[src/rtl/muldiv_pkg.sv]
// muldiv_pkg: shared op codes, FSM states and iteration bound for the M-extension sequencer
package muldiv_pkg;
  localparam logic [2:0] OP_MUL    = 3'b000;
  localparam logic [2:0] OP_MULH   = 3'b001;
  localparam logic [2:0] OP_MULHSU = 3'b010;
  localparam logic [2:0] OP_MULHU  = 3'b011;
  localparam logic [2:0] OP_DIV    = 3'b100;
  localparam logic [2:0] OP_DIVU   = 3'b101;
  localparam logic [2:0] OP_REM    = 3'b110;
  localparam logic [2:0] OP_REMU   = 3'b111;
  localparam logic [4:0] ITER_LAST = 5'd31;
  typedef enum logic [2:0] {IDLE, PREP, ITER, FIX, DONE} state_t;
endpackage

[src/rtl/muldiv_addsub.sv]
// muldiv_addsub: combinational adder/subtractor shared by multiply and divide steps
module muldiv_addsub #(
  parameter int W = 33
) (
  input  logic [W-1:0] a,
  input  logic [W-1:0] b,
  input  logic         sub,
  output logic [W-1:0] sum,
  output logic         cout
);
  assign {cout, sum} = {1'b0, a} + {1'b0, sub ? ~b : b} + {{W{1'b0}}, sub};
endmodule

[src/rtl/muldiv_sequencer.sv]
// muldiv_sequencer: multi-cycle RV32M multiply/divide controller with pipeline stall
module muldiv_sequencer
  import muldiv_pkg::*;
#(
  parameter int XLEN = 32
) (
  input  logic            clk,
  input  logic            rst,
  input  logic            start,
  input  logic [2:0]      op,
  input  logic [XLEN-1:0] rs1,
  input  logic [XLEN-1:0] rs2,
  input  logic            flush,
  output logic            busy,
  output logic            stall,
  output logic            done,
  output logic [XLEN-1:0] result
);
  state_t state, state_n;
  logic [2:0]  op_q;
  logic [31:0] a_q, b_q, mcand;
  logic [63:0] acc, acc_iter, acc_neg;
  logic [4:0]  cnt;
  logic        neg;
  logic        is_div, sa, sb, neg_n, div0, ovf, special, cout;
  logic [31:0] abs_a, abs_b, special_res, fix_res, quo, rem;
  logic [32:0] add_a, add_b, sum;
  assign is_div      = op_q[2];
  assign sa          = (op_q == OP_MULH || op_q == OP_MULHSU || op_q == OP_DIV || op_q == OP_REM) && a_q[31];
  assign sb          = (op_q == OP_MULH || op_q == OP_DIV || op_q == OP_REM) && b_q[31];
  assign abs_a       = sa ? ~a_q + 32'd1 : a_q;
  assign abs_b       = sb ? ~b_q + 32'd1 : b_q;
  assign neg_n       = (op_q == OP_MULHSU || op_q == OP_REM) ? sa : sa ^ sb;
  assign div0        = is_div && b_q == 32'd0;
  assign ovf         = (op_q == OP_DIV || op_q == OP_REM) && a_q == 32'h8000_0000 && b_q == 32'hFFFF_FFFF;
  assign special     = div0 || ovf;
  assign special_res = div0 ? (op_q[1] ? a_q : 32'hFFFF_FFFF) : (op_q[1] ? 32'd0 : 32'h8000_0000);
  assign add_a       = is_div ? acc[63:31] : {1'b0, acc[63:32]};
  assign add_b       = {1'b0, mcand};
  muldiv_addsub #(.W(33)) u_addsub (
    .a   (add_a),
    .b   (add_b),
    .sub (is_div),
    .sum (sum),
    .cout(cout)
  );
  assign acc_iter = is_div ? (cout ? {sum[31:0], acc[30:0], 1'b1} : {acc[62:0], 1'b0})
                           : (acc[0] ? {sum, acc[31:1]} : {1'b0, acc[63:1]});
  assign acc_neg  = ~acc + 64'd1;
  assign quo      = acc[31:0];
  assign rem      = acc[63:32];
  assign fix_res  = op_q == OP_MUL ? acc[31:0]
                  : !is_div        ? (neg ? acc_neg[63:32] : acc[63:32])
                  : op_q[1]        ? (neg ? ~rem + 32'd1 : rem)
                  :                  (neg ? ~quo + 32'd1 : quo);
  assign busy  = state != IDLE;
  assign done  = state == DONE;
  assign stall = busy | start;
  // state register
  always_ff @(posedge clk or posedge rst)
    if (rst) state <= IDLE;
    else state <= state_n;
  // next state; flush aborts any active operation
  always_comb begin
    state_n = state;
    case (state)
      IDLE:    state_n = (start && !flush) ? PREP : IDLE;
      PREP:    state_n = special ? DONE : ITER;
      ITER:    state_n = cnt == ITER_LAST ? FIX : ITER;
      FIX:     state_n = DONE;
      DONE:    state_n = IDLE;
      default: state_n = IDLE;
    endcase
    if (flush && state != IDLE) state_n = IDLE;
  end
  // operand capture, iteration datapath and result register
  always_ff @(posedge clk or posedge rst)
    if (rst) begin
      op_q   <= '0;
      a_q    <= '0;
      b_q    <= '0;
      mcand  <= '0;
      acc    <= '0;
      cnt    <= '0;
      neg    <= 1'b0;
      result <= '0;
    end else begin
      if (state == IDLE && start && !flush) begin
        op_q <= op;
        a_q  <= rs1;
        b_q  <= rs2;
      end
      if (state == PREP) begin
        acc   <= {32'd0, abs_a};
        mcand <= abs_b;
        neg   <= neg_n;
        cnt   <= '0;
        if (special && !flush) result <= special_res;
      end
      if (state == ITER) begin
        acc <= acc_iter;
        cnt <= cnt + 5'd1;
      end
      if (state == FIX && !flush) result <= fix_res;
    end
endmodule

[config.mk]
export PLATFORM = ihp-sg13g2
export DESIGN_NAME = muldiv_sequencer
export DESIGN_NICKNAME = d
export VERILOG_FILES = /design/src/rtl/muldiv_pkg.sv /design/src/rtl/muldiv_addsub.sv /design/src/rtl/muldiv_sequencer.sv
export SDC_FILE = /design/constraint.sdc
export NUM_CORES = 1
export LEC_CHECK = 0
export BUFFER_PORTS_ARGS = -buffer_cell sg13g2_buf_2
export CAP_MARGIN = 40
export CORE_MARGIN = 24
export CORE_UTILIZATION = 29
export CTS_CLUSTER_DIAMETER = 60
export CTS_CLUSTER_SIZE = 6
export DETAILED_ROUTE_END_ITERATION = 10
export GPL_ROUTABILITY_DRIVEN = 0
export SLEW_MARGIN = 20
export SYNTH_ARGS = -nofsm -noshare
export SYNTH_HDL_FRONTEND = slang
export SYNTH_SLANG_ARGS = --single-unit
[constraint.sdc]
create_clock -name clk -period 3.82 [get_ports clk]
set_input_delay 0.382 -clock clk [delete_from_list [all_inputs] [get_ports clk]]
set_output_delay 0.382 -clock clk [all_outputs]
set_load 0.005 [all_outputs]
* Word level (Yosys, flattened, before mapping)
Index checks and enable logic that the tools add are counted.
** Storage, ports and cells
- Register bits :: 204
- Output and inout port bits :: 35
- Logic and storage cells :: 93
** Operators by class
- Add/subtract/negate cells :: 8
- Eq/ne operators :: 11
- Multiplexer cells :: 29
- Bitwise gates (word level) :: 8
- Reductions and logical operators :: 28
** Operators with widths (count)
- $mux 32 :: 14
- $mux 64 :: 5
- $add 32x1->32 const B :: 4
- $not 32->32 :: 4
- $mux 33 :: 2
- $add 64x1->64 const B :: 1
- $eq 32x32->1 const B :: 2
- $not 64->64 :: 1
- $add 33x33->34 :: 1
- $add 34x1->34 :: 1
- $not 32->33 :: 1
- $logic_not 32->1 :: 1
- $pmux 3 s4 :: 1
- $logic_and 1x1->1 :: 11
- $mux 5 :: 2
- $eq 3x2->1 const B :: 3
- $eq 3x3->1 const B :: 3
- $logic_or 1x1->1 :: 8
- $eq 3x1->1 const B :: 2
- $logic_not 3->1 :: 2
- $mux 3 :: 2
- $reduce_bool 2->1 :: 3
- $add 5x1->5 const B :: 1
- $eq 5x5->1 const B :: 1
- 6 further kinds :: 8

* Logic depth before layout (Yosys ltp)
Gate-level depths: netlist of the first run.
- Depth after elaboration :: 9
- Gate-level depth with buffers :: 20
- Depth with buffers taken out :: 12

* Modules after synthesis
Synthesis of the first run repeated with hierarchy kept, for this count alone.
** Unflattened totals
- Cell total of the unflattened synthesis :: 2708
- Area, all modules :: 34807.8 um2
** Modules (own cells, without submodules)
- muldiv_sequencer :: instances 1, cells each 1990, area an instance 27485.8 um2, sequential area each 9993.7 um2
- muldiv_addsub :: instances 1, cells each 718, area an instance 7321.9 um2, sequential area each 0.0 um2

* Worst setup path before layout of the first run
OpenSTA, ideal clock, no wires.
- Kind :: register -> register
- Start :: register b_q[0]
- End :: register result[28]
- Arrival time :: 2.053 ns
- Data required time :: 3.694 ns
- Path slack :: 1.641 ns
- Stages on the path, launching flop included :: 19
- Path buffers :: 8
- Cell sequence :: dfrbpq_1 > buf_8 > nor4_2 > and4_1 > buf_2 > and4_1 > buf_2 > and4_1 > buf_8 > and3_2 > buf_8 > and4_1 > buf_8 > nor2_2 > and2_1 > buf_8 > buf_16 > a22oi_1 > nand3_1
** Between the ends
- Longest elaborated chain between the ends :: 6
- Elaborated cells on any way between the ends :: 12
- Classes of those cells :: 1 x eq/ne; 4 x mux; 7 x reduce/logical
** Ends and longest elaborated chain
- start: declaration :: RTL line muldiv_sequencer.sv:21 : logic [31:0] a_q, b_q, mcand;
- start signal: assignment :: RTL line muldiv_sequencer.sv:91 : b_q <= rs2;
- $logic_not 32->1 / $eq 32x32->1 (equally long branches) :: RTL line muldiv_sequencer.sv:34, muldiv_sequencer.sv:35
- $logic_and 1x1->1 (on tied branches) :: RTL line muldiv_sequencer.sv:34, muldiv_sequencer.sv:35
- $mux 32 / $logic_or 1x1->1 (equally long branches) :: RTL line muldiv_sequencer.sv:37, muldiv_sequencer.sv:36
- $mux 32 / $logic_and 1x1->1 (equally long branches) :: RTL line muldiv_sequencer.sv:98 : if (special && !flush) result <= special_res;
- $mux 32 / $reduce_bool 2->1 (equally long branches)
- $mux 32 / $reduce_and 2->1 (equally long branches)
- end signal: assignment :: RTL line muldiv_sequencer.sv:98
- end signal: assignment :: RTL line muldiv_sequencer.sv:104 : if (state == FIX && !flush) result <= fix_res;
- end: declaration :: RTL line muldiv_sequencer.sv:17 : output logic [XLEN-1:0] result
Parallel ways exist; a longest one is shown, timed or not. The select of a mux whose other input is x is not followed.
A chain may end at the register's enable or synchronous reset.

* Worst setup path after layout of the first run
- Start :: register op_q[2]
- End :: register acc[33]
** Between the ends
- Longest elaborated chain between the ends :: 6
- Elaborated cells on any way between the ends :: 8
- Classes of those cells :: 2 x add/sub; 6 x mux
** Ends and longest elaborated chain
- start: declaration :: RTL line muldiv_sequencer.sv:20 : logic [2:0] op_q;
- start signal: assignment :: RTL line muldiv_sequencer.sv:89 : op_q <= op;
- $mux 33 (on tied branches) :: RTL line muldiv_sequencer.sv:38, muldiv_addsub.sv:11
- $add 33x33->34 :: RTL line muldiv_addsub.sv:11 : assign {cout, sum} = {1'b0, a} + {1'b0, sub ? ~b : b} + {{W{1'b0}}, sub};
- $add 34x1->34 :: RTL line muldiv_addsub.sv:11
- $mux 64 (on tied branches) :: RTL line muldiv_sequencer.sv:48, muldiv_sequencer.sv:47
- $mux 64 (*) :: RTL line muldiv_sequencer.sv:47 : assign acc_iter = is_div ? (cout ? {sum[31:0], acc[30:0], 1'b1} : {acc[62:0], 1'b0})
- $mux 64 (*) :: RTL line muldiv_sequencer.sv:100 : if (state == ITER) begin
- end signal: assignment :: RTL line muldiv_sequencer.sv:94 : acc <= {32'd0, abs_a};
- end signal: assignment :: RTL line muldiv_sequencer.sv:101 : acc <= acc_iter;
- end: declaration :: RTL line muldiv_sequencer.sv:22 : logic [63:0] acc, acc_iter, acc_neg;
Every way passes the cells marked *; elsewhere a longest branch is shown, timed or not.

==> results.md, run 1 <==
- Worst endpoint data arrival time: 3350 ps
- Hold EP: result[20]$_DFFE_PP0P_
- Worst-Margin Slew: 568.7 ps
- Largest net degree at the start of global routing: 9
- TritonCTS clock tree: done
- Placed inst area: 31930 µm²
- N_taps: 0
- Synth top area cells: dfrbpq_1 31%, o21ai_1 8.1%, xnor2_1 6.9%, mux2_1 6.1%, a21oi_1 6.0%
- Layout area overhead: 6.089%
- Outcome: complete, no violations
- Vias in the first global route: 16460
- Clock skew: 9.827 ps
- Most used cell, CP: buf_1
- R2r setup slk: 620 ps
- Vias: 17149
- Total grt overflow: 0
- CTS Sinks: 204
- WHS: 279.4 ps
- Final hold violation count: 0
- Total GRT Usage: 6.965%
- Leak pwr: 4867 nW
- Initial antenna violation count: 0
- Drt pass-1 iters: 5
- Peak VDD IR: 9211 µV
- Most frequent cells in the layout: 287 x o21ai_1, 266 x buf_1, 215 x a21oi_1
- Layout Nets: 2536
- Setup-failing EPs final: 0
- Synth warn: 1
- CTS Hold Buffers Added: 0
- Crit path time final: 3203 ps
- Worst rel slew slack: 77.32%
- Post-place setup slack: 699.5 ps
- Antenna cells: 0
- Setup TNS: 0 ps
- Die span in y: 381.6 µm
- Die area: 145600 µm²
- Reg2reg end: acc[33]$_DFFE_PP0P_
- CP Capture Type: register
- Pwr dens: 378.2 nW/µm²
- Worst EP required: 3970 ps
- Max-fanout violation count: 0
- Utilization after layout: 31.25%
- Post-synth top flop: dfrbpq_1
- DR WL/cell: 31.67 µm
- Number of fill cells in the layout: 7365
- Tcrit/Tclk final: 83.85%
- RSZ-0062 raised after global routing: no
- Proportion of layout cells with a drive suffix above 1: 7.838%
- Fmax: 312.2 MHz
- Number of max-cap violations: 0
- Hold path cells: 2
- Drc violations: 0
- Critical Path Max Stage Delay: 280 ps
- Vias per cell: 6.929
- IO Pins: 106
- Post-CTS Resized: 0
- # rows: 87
- Die Width: 381.6 µm
- WP buf/inv: 8
- H-tree levels: 3
- Final Instance Area: 34240 µm²
- Syn nets: 2467
- Reg2reg start: op_q[2]$_DFFE_PP0P_
- Commonest non-fill, non-tap cell in the layout: o21ai_1
- Flop and latch count out of synthesis: 204
- Starting density of the core: 29.46%
- Num CTS Buffers: 46
- DPL Wire Length: 63390 µm
- Drt total wl: 78390 µm
- Post-route setup slack: 616.7 ps
- Crit-path slowest cell: dfrbpq_1
- Slew Limit Fails: 0
- Post-synth top area cell: dfrbpq_1
- Clock-pin slew on the worst setup and hold paths: 20 ps
- Clock Tree Buf Depth: 3
- Register area share after synthesis: 30.97%
- Drt initial violations: 1333
- Clk Latency, worst-skew pair: 270 ps
- Worst-path fanout max: 8
- Largest delay contributor family on the critical path: buffers and inverters
- Hold path startpoint: result[20]$_DFFE_PP0P_
- Post-route ant nets: 0
- Syn avg cell area: 13.47 µm²
- First-pass GRT wire length: 119300 µm
- Synth top area share: 30.97%
- Synth unique cells: 40
- Syn Inst Count: 2396
- Core area: 109600 µm²
- Input/output buffers: 105
- Critical path, cell by cell: buf_2 -> buf_1 -> buf_4 -> buf_1 -> buf_1 -> buf_1 -> nor2b_1 -> a21oi_1 -> xnor2_1 -> or4_1 -> a21oi_1 -> and4_1 -> a21oi_2 -> a21o_1 -> buf_1 -> buf_1 -> mux2_1 -> a21oi_1 -> nor2_1
- Mapped Area: 32270 µm²
- Worst min path class: reg -> reg
- Clk root buf: buf_16
- Reg2reg path depth: 19
- Post-CTS setup buffers: 0
- Type of the worst setup path: reg -> reg
- Startpoint Class: register
registers in the layout (all words and copies together) (netlist names):
register	flops
acc	64
a_q	32
b_q	32
mcand	32
result	32
cnt	5
op_q	3
state	3
neg	1
cell usage after synthesis, types with 50 or more instances:
master / n
a22oi_1: 51
xnor2_1: 154
nor3_1: 50
xor2_1: 51
nand3_1: 60
nand2_1: 192
nand2b_1: 65
dfrbpq_1: 204
a221oi_1: 67
nor2_1: 166
buf_2: 68
o21ai_1: 287
inv_1: 70
buf_1: 243
a21oi_1: 215
mux2_1: 108
worst max-delay path by stage:
stage | start | to | depth (start not counted)
global placement | op_q[2]$_DFFE_PP0P_ | acc[38]$_DFFE_PP0P_ | 19
floorplan | rst | a_q[0]$_DFFE_PP0P_ | 1
CTS | op_q[2]$_DFFE_PP0P_ | acc[33]$_DFFE_PP0P_ | 19
detailed placement | op_q[2]$_DFFE_PP0P_ | acc[33]$_DFFE_PP0P_ | 19
global route | op_q[2]$_DFFE_PP0P_ | acc[33]$_DFFE_PP0P_ | 19
finish | op_q[2]$_DFFE_PP0P_ | acc[33]$_DFFE_PP0P_ | 19
power by group:
group | switching (W) | internal (W) | total [W]
Combinational | 0.00321 | 0.00238 | 0.00560
Clock | 0.000805 | 0.00189 | 0.00270
Sequential | 0.000732 | 0.00392 | 0.00465
routing by layer:
metal	wire [µm]	global-route usage [%]	up-vias	share of wire, %
Metal5	39	0	-	0.050
Metal2	41200	18.18	8040	53
Metal3	32660	10.32	628	42
Metal4	4493	0.1657	8	5.7
Metal1	-	-	8473	-
stage by stage:
| stage | total power (W) | instances |
|---|---|---|
| after detailed placement | 0.01020 | 2417 |
| final | 0.01295 | 2475 |
| after floorplan | 0.009001 | 2396 |
| after global placement | 0.01015 | 2417 |
| after global routing | 0.01374 | 2475 |
| after CTS | 0.01291 | 2475 |
final cells by class:
cell class                 instances  area, µm²  share of cell area, %
clock inverter                     8      56.25                 0.1643
timing repair buffer             375       2925                  8.543
sequential                       204       9994                  29.19
inverter                          72      408.2                  1.192
multi-input combinational       1766      18610                  54.35
clock buffer                      50       2246                  6.561
tightest hold or removal path, delay by kind of cell, from the launching register on:
| family | cells | cell delay [ps] |
|---|---|---|
| flops | 1 | 170 |
| compound gates | 1 | 40 |
| simple gates | 1 | 30 |
cell families (layout without fill, tap and decap cells):
kind of cell	after synthesis	in the layout	share of synthesized area [%]
buf+inv	426	505	11.37
compound gates	662	662	20.50
xor+xnor	205	205	9.221
simple gates	791	791	21.86
mux	108	108	6.073
flops	204	204	30.97
Note: power is estimated with default switching activity, not from simulation.
==> run 2, diff against run 1 <==
--- a/config.mk
+++ b/config.mk
@@ -5,6 +5,7 @@
 export SDC_FILE = /design/constraint.sdc
 export NUM_CORES = 1
 export LEC_CHECK = 0
+export ABC_AREA = 1
 export BUFFER_PORTS_ARGS = -buffer_cell sg13g2_buf_2
 export CAP_MARGIN = 40
 export CORE_MARGIN = 24
==> constraint.sdc (replaced) <==
create_clock -name clk -period 2.8 [get_ports clk]
set_input_delay 0.28 -clock clk [delete_from_list [all_inputs] [get_ports clk]]
set_output_delay 0.28 -clock clk [all_outputs]
set_load 0.005 [all_outputs]
==> results.md, run 2 <==
- Total grt overflow: 0
- Post-synth top area cell: dfrbpq_1
- Core area: 99690 µm²
- Layout Nets: 3146
- Syn Inst Count: 2416
- Number of max-cap violations: 0
- Post-synth top flop: dfrbpq_1
- Slew Limit Fails: 0
- Max-fanout violation count: 0
- Die Width: 366.0 µm
- Synth top area cells: dfrbpq_1 34%, nand2_1 11%, a21oi_1 9.9%, nor2_1 6.9%, o21ai_1 6.9%
- Drt total wl: 77130 µm
- Num CTS Buffers: 46
- Main combinational cell family by area after synthesis: simple AND/OR/NAND/NOR gates
- Worst min path class: in -> reg
- Hold path startpoint: rs1[12]
- Simple-Gate Fraction of Synth Area: 27.18%
- Type of the worst setup path: reg -> reg
- Metal4 WL: 3937 µm
- Most used cell, CP: nand2_2
- Grt Metal2 use: 20.11%
- DR WL/cell: 25.00 µm
- Wl on Metal2: 42620 µm
- CP startpoint: b_q[2]$_DFFE_PP0P_
- Inst Count DP: 2875
- Clock Tree Buf Depth: 3
- Xor/xnor share of the synthesized area: 5.642%
- Post-synthesis compound-gate area fraction: 20.75%
- Max reg flops: 64
- Comb pwr share: 48.9%
- Worst rel slew slack: 69.76%
- Clock-pin slew on the worst setup and hold paths: 20 ps
- Vias in the first global route: 17787
- Synth unique cells: 37
- Proportion of layout cells with a drive suffix above 1: 16.82%
- Routed length on Metal3: 30450 µm
- Vias: 18128
- Register area share after synthesis: 34.07%
- Metal3 Use GR: 10.78%
- Startpoint Class: register
- Drc violations: 0
- Worst EP required: 2940 ps
- Antenna cells: 0
- Biggest register: acc
- Outcome: finished with violations
- Worst endpoint data arrival time: 3670 ps
- N_taps: 0
- RSZ-0062 raised after global routing: yes
- Largest net degree at the start of global routing: 9
- Worst-path fanout max: 8
- Synth top area share: 34.07%
- Worst-Margin Slew: 758.2 ps
- Die span in y: 366.0 µm
- Final Instance Area: 37360 µm²
- Post-place setup slack: -584.6 ps
- Reg2reg start: b_q[2]$_DFFE_PP0P_
- Clk root buf: buf_16
- Sequential power share: 31.6%
- Commonest non-fill, non-tap cell in the layout: buf_1
- Synth warn: 1
- Die area: 134000 µm²
- Initial antenna violation count: 0
- Most numerous cell in the Yosys netlist: nand2_1
- Post-synth top cells: 448 x nand2_1, 321 x a21oi_1, 280 x nor2_1
- Final Power: 0.01880 W
- Syn avg cell area: 12.14 µm²
- Crit path time final: 3524 ps
- Drt initial violations: 1195
- Clock power share: 19.5%
- # rows: 83
- TritonCTS clock tree: done
- Mux contribution to synthesized area: 0.3712%
- Placed inst area: 32600 µm²
- Utilization after layout: 37.48%
- Switching share of power: 37.35%
- First-pass GRT wire length: 120200 µm
- IO Pins: 106
- Fmax: 283.8 MHz
- Clk Latency, worst-skew pair: 270 ps
- Final hold violation count: 0
- Failing checks: setup timing
- Clock skew: 7.355 ps
- Total GRT Usage: 7.538%
- Post-route setup slack: -723.5 ps
- Drt pass-1 iters: 5
- Post-route ant nets: 0
- Fin cells: 3085
- Leak pwr: 4100 nW
- Most frequent cells in the layout: 604 x buf_1, 342 x nand2_1, 300 x a21oi_1
- Peak VDD IR: 20900 µV
- Tcrit/Tclk final: 125.8%
- Starting density of the core: 29.42%
- CP Capture Type: register
- Net Switching: 0.007022 W
- Flop and latch count out of synthesis: 204
- Crit-path slowest cell: dfrbpq_2
- Vias per cell: 5.876
- Layout area overhead: 27.38%
- Routing usage on Metal4: 0.2373%
- Pwr dens: 503.2 nW/µm²
- H-tree levels: 3
- Mapped Area: 29330 µm²
- Input/output buffers: 105
- GRT busiest layer: Metal2
- Syn nets: 2487
- Internal: 0.01178 W
- Critical Path Max Stage Delay: 180 ps
- Setup-failing EPs final: 73
- CTS Sinks: 204
- DPL Wire Length: 59440 µm
## run 2: changes by cell type after synthesis, sizes merged, moves of 102 or more
cell / change
mux2: -102
inv: +191
a21oi: +109
buf: -168
nor2: +132
nand2: +282
## run 2: cells by family after synthesis
group | Yosys count
mux | 6
compound gates | 643
simple gates | 997
flops | 204
buf+inv | 452
xor+xnor | 114
## run 2: worst max-delay path: cells and delay by family (launching register included)
kind / cells / cell delay, ps
simple gates: 28 / 2480
buf+inv: 7 / 550
compound gates: 3 / 190
flops: 1 / 180
## run 2: layout make-up
| class | count | area, µm² |
|---|---|---|
| repair buffers | 800 | 7013 |
| flip-flops and latches | 204 | 10000 |
| clock buffers | 49 | 2223 |
| clock inverters | 9 | 65.32 |
| multi-input cells | 1760 | 16480 |
| inverters | 263 | 1580 |
| fillers | 6504 | 62330 |
## run 2: metal layers
metal / part of all wire (%) / vias to the layer above
Metal4: 5.1 / 14
Metal1: - / 9312
Metal5: 0.15 / -
Metal2: 55 / 8216
Metal3: 39 / 586
## run 2: repair_timing
| action | CTS | global route |
|---|---|---|
| setup buffers | 206 | 56 |
| gates resized for setup | 80 | 188 |
| pin swaps | 17 | 80 |
| setup endpoints to repair | 71 | 86 |
| hold buffers | 0 | 0 |
## run 2: through the flow
stage | setup TNS [ps] | hold slack, ps
4_1_cts | -16080 | 137.5
2_1_floorplan | -8946 | 278.1
5_1_grt | -50830 | 109.2
3_5_place_dp | -28080 | 291.3
6_report | -28350 | 187.5
3_3_place_gp | -22790 | 292.4
## run 2: final timing paths
| check | to | slack [ps] | depth (start not counted) |
|---|---|---|---|
| max reg2reg | result[10]$_DFFE_PP0P_ | -720 | 38 |
| min in group asynchronous | mcand[31]$_DFFE_PP0P_ | 450 | 3 |
| max in group asynchronous | acc[17]$_DFFE_PP0P_ | 1650 | 6 |
| max | result[10]$_DFFE_PP0P_ | -720 | 38 |
| min | a_q[12]$_DFFE_PP0P_ | 190 | 3 |
| min reg2reg | result[21]$_DFFE_PP0P_ | 300 | 2 |
## run 2: power by group through the flow
stage	registers [W]	logic, W	clock network (W)
after global placement	0.00593	0.00796	0
after detailed placement	0.00594	0.00806	0
final	0.00593	0.00920	0.00367
after CTS	0.00593	0.00827	0.00366
after global routing	0.00603	0.0102	0.00380
after floorplan	0.00558	0.00582	0
==> run 3, diff against run 2 <==
--- a/config.mk
+++ b/config.mk
@@ -10,7 +10,7 @@
 export CAP_MARGIN = 40
 export CORE_MARGIN = 24
 export CORE_UTILIZATION = 29
-export CTS_CLUSTER_DIAMETER = 60
+export CTS_CLUSTER_DIAMETER = 40
 export CTS_CLUSTER_SIZE = 6
 export DETAILED_ROUTE_END_ITERATION = 10
 export GPL_ROUTABILITY_DRIVEN = 0
==> constraint.sdc (replaced) <==
create_clock -name clk -period 3.35 [get_ports clk]
set_input_delay 0.335 -clock clk [delete_from_list [all_inputs] [get_ports clk]]
set_output_delay 0.335 -clock clk [all_outputs]
set_load 0.005 [all_outputs]
==> results.md, run 3 (synthesized netlist as in run 2, its figures left out) <==
- Outcome: finished with violations
- Failing checks: setup timing
- Die span in y: 366.0 µm
- DR WL/cell: 25.38 µm
- Setup-failing EPs final: 23
- Crit path time final: 3439 ps
- Fin cells: 2811
- WP buf/inv: 7
- IO Pins: 106
- Fmax: 290.8 MHz
- Initial antenna violation count: 0
- CP Capture Type: register
- Leak pwr: 4229 nW
- Layout Nets: 2853
- Drt pass-1 iters: 5
- Clock-pin slew on the worst setup and hold paths: 20 ps
- Drt initial violations: 935
- R2r setup slk: -90 ps
- Post-route setup slack: -89.20 ps
- Layout area overhead: 18.32%
- Hold EP: a_q[31]$_DFFE_PP0P_
- Inst Count DP: 2674
- Hold path cells: 3
- Drc violations: 0
- Most frequent cells in the layout: 419 x nand2_1, 349 x buf_1, 318 x a21oi_1
- Slew Limit Fails: 0
- RSZ-0062 raised after global routing: yes
- CTS Sinks: 204
- WHS: 235.5 ps
- Worst EP required: 3500 ps
- Type of the worst setup path: reg -> reg
- TritonCTS clock tree: done
- Tcrit/Tclk final: 102.7%
- Reg2reg start: acc[0]$_DFFE_PP0P_
- Vias per cell: 5.989
- N_taps: 0
- Reg2reg path depth: 37
- Starting density of the core: 29.42%
- Vias: 16834
- Hold path startpoint: rs1[31]
- Critical Path Max Stage Delay: 200 ps
- Largest delay contributor family on the critical path: simple AND/OR/NAND/NOR gates
- Peak VDD IR: 20220 µV
- H-tree levels: 3
- Worst-Margin Slew: 534.1 ps
- Final Power: 0.01514 W
- Drt total wl: 71340 µm
- Post-route ant nets: 0
- Biggest register: acc
- Core area: 99690 µm²
- DPL Wire Length: 57650 µm
- Clock Tree Buf Depth: 3
- Die area: 134000 µm²
- Worst rel slew slack: 78.70%
- Die Width: 366.0 µm
- Num CTS Buffers: 51
- # rows: 83
- Input/output buffers: 105
- Total grt overflow: 0
- Largest net degree at the start of global routing: 9
- Total GRT Usage: 6.790%
- Max reg flops: 64
- Startpoint Class: register
- CTS Hold Buffers Added: 0
- Worst-path fanout max: 7
- Clk root buf: buf_16
- Number of max-cap violations: 0
- Clk Latency, worst-skew pair: 280 ps
- Most used cell, CP: nor2_2
- Commonest non-fill, non-tap cell in the layout: nand2_1
- First-pass GRT wire length: 108600 µm
- Worst endpoint data arrival time: 3590 ps
- Clock skew: 10.09 ps
- Vias in the first global route: 16234
- Proportion of layout cells with a drive suffix above 1: 13.23%
- Max-fanout violation count: 0
- Pwr dens: 436.2 nW/µm²
- Worst min path class: in -> reg
- Crit-path slowest cell: dfrbpq_2
- Reg2reg end: result[27]$_DFFE_PP0P_
- Final hold violation count: 0
- Antenna cells: 0
run 3: cell count changes in the layout (fill, tap and decap cells not counted), moves of 5 or more:
cell     change
buf_1      -255
nor2_1       +8
nor2_2       -8
a21oi_1     +18
buf_8       -13
nor2b_1      +5
a21oi_2     -18
inv_1       +13
nor2b_2      -5
nand2_1     +77
nand2_2     -77
buf_2       -18
run 3: per-layer routing:
metal / vias to the layer above / wire length (µm) / share of wire [%] / track usage (%)
Metal1: 8770 / - / - / -
Metal2: 7627 / 39080 / 55 / 17.74
Metal3: 432 / 29070 / 41 / 10.09
Metal4: 5 / 3135 / 4.4 / 0.1107
Metal5: - / 51 / 0.071 / 0
run 3: cell type report:
cell class / count / area (µm²)
fillers: 6709 / 64990
clock buffers: 62 / 2703
flip-flops and latches: 204 / 9997
multi-input cells: 1760 / 16030
clock inverters: 20 / 132.5
repair buffers: 502 / 4287
inverters: 263 / 1555
run 3: worst max path at each step:
stage / startpoint / end / slack [ps] / cells past startpoint
2_1_floorplan: acc[1]$_DFFE_PP0P_ / result[10]$_DFFE_PP0P_ / 200 / 38
3_3_place_gp: a_q[0]$_DFFE_PP0P_ / result[23]$_DFFE_PP0P_ / -30 / 41
3_5_place_dp: b_q[2]$_DFFE_PP0P_ / result[23]$_DFFE_PP0P_ / -90 / 35
4_1_cts: acc[1]$_DFFE_PP0P_ / result[3]$_DFFE_PP0P_ / 1 / 36
5_1_grt: acc[0]$_DFFE_PP0P_ / result[27]$_DFFE_PP0P_ / -320 / 37
6_report: acc[0]$_DFFE_PP0P_ / result[27]$_DFFE_PP0P_ / -90 / 37
run 3: repair_timing:
item                                   CTS  global route
setup buffers                            4            54
endpoints found under the hold margin    0             0
gates cloned                             0             0
pin swaps                                2            40
gates resized for setup                  7            83
setup endpoints to repair               29            67
run 3: through the flow:
stage / utilization (%) / instance area [µm²] / setup WS, ps / TNS, ps
floorplan: - / 29340 / 203.4 / 0
global placement: 31.12 / 31020 / -32.78 / -104.7
detailed placement: 31.12 / 31020 / -87.65 / -1274
CTS: 34.04 / 33930 / 1.159 / 0
global route: 34.81 / 34710 / -324.9 / -8551
finish: 34.81 / 34710 / -89.20 / -1013
run 3: worst min-delay path, delay by kind of cell:
kind / cells / cell delay, ps
AO/OA/AOI/OAI: 1 / 30
buffers and inverters: 1 / 50
AND/OR/NAND/NOR: 1 / 30
run 3: report_power, final:
group / total [W] / internal, W / switching [W]
clock: 0.00363 / 0.00260 / 0.00102
combinational: 0.00651 / 0.00256 / 0.00395
sequential: 0.00500 / 0.00442 / 0.000587
total: 0.0151 / 0.00957 / 0.00556
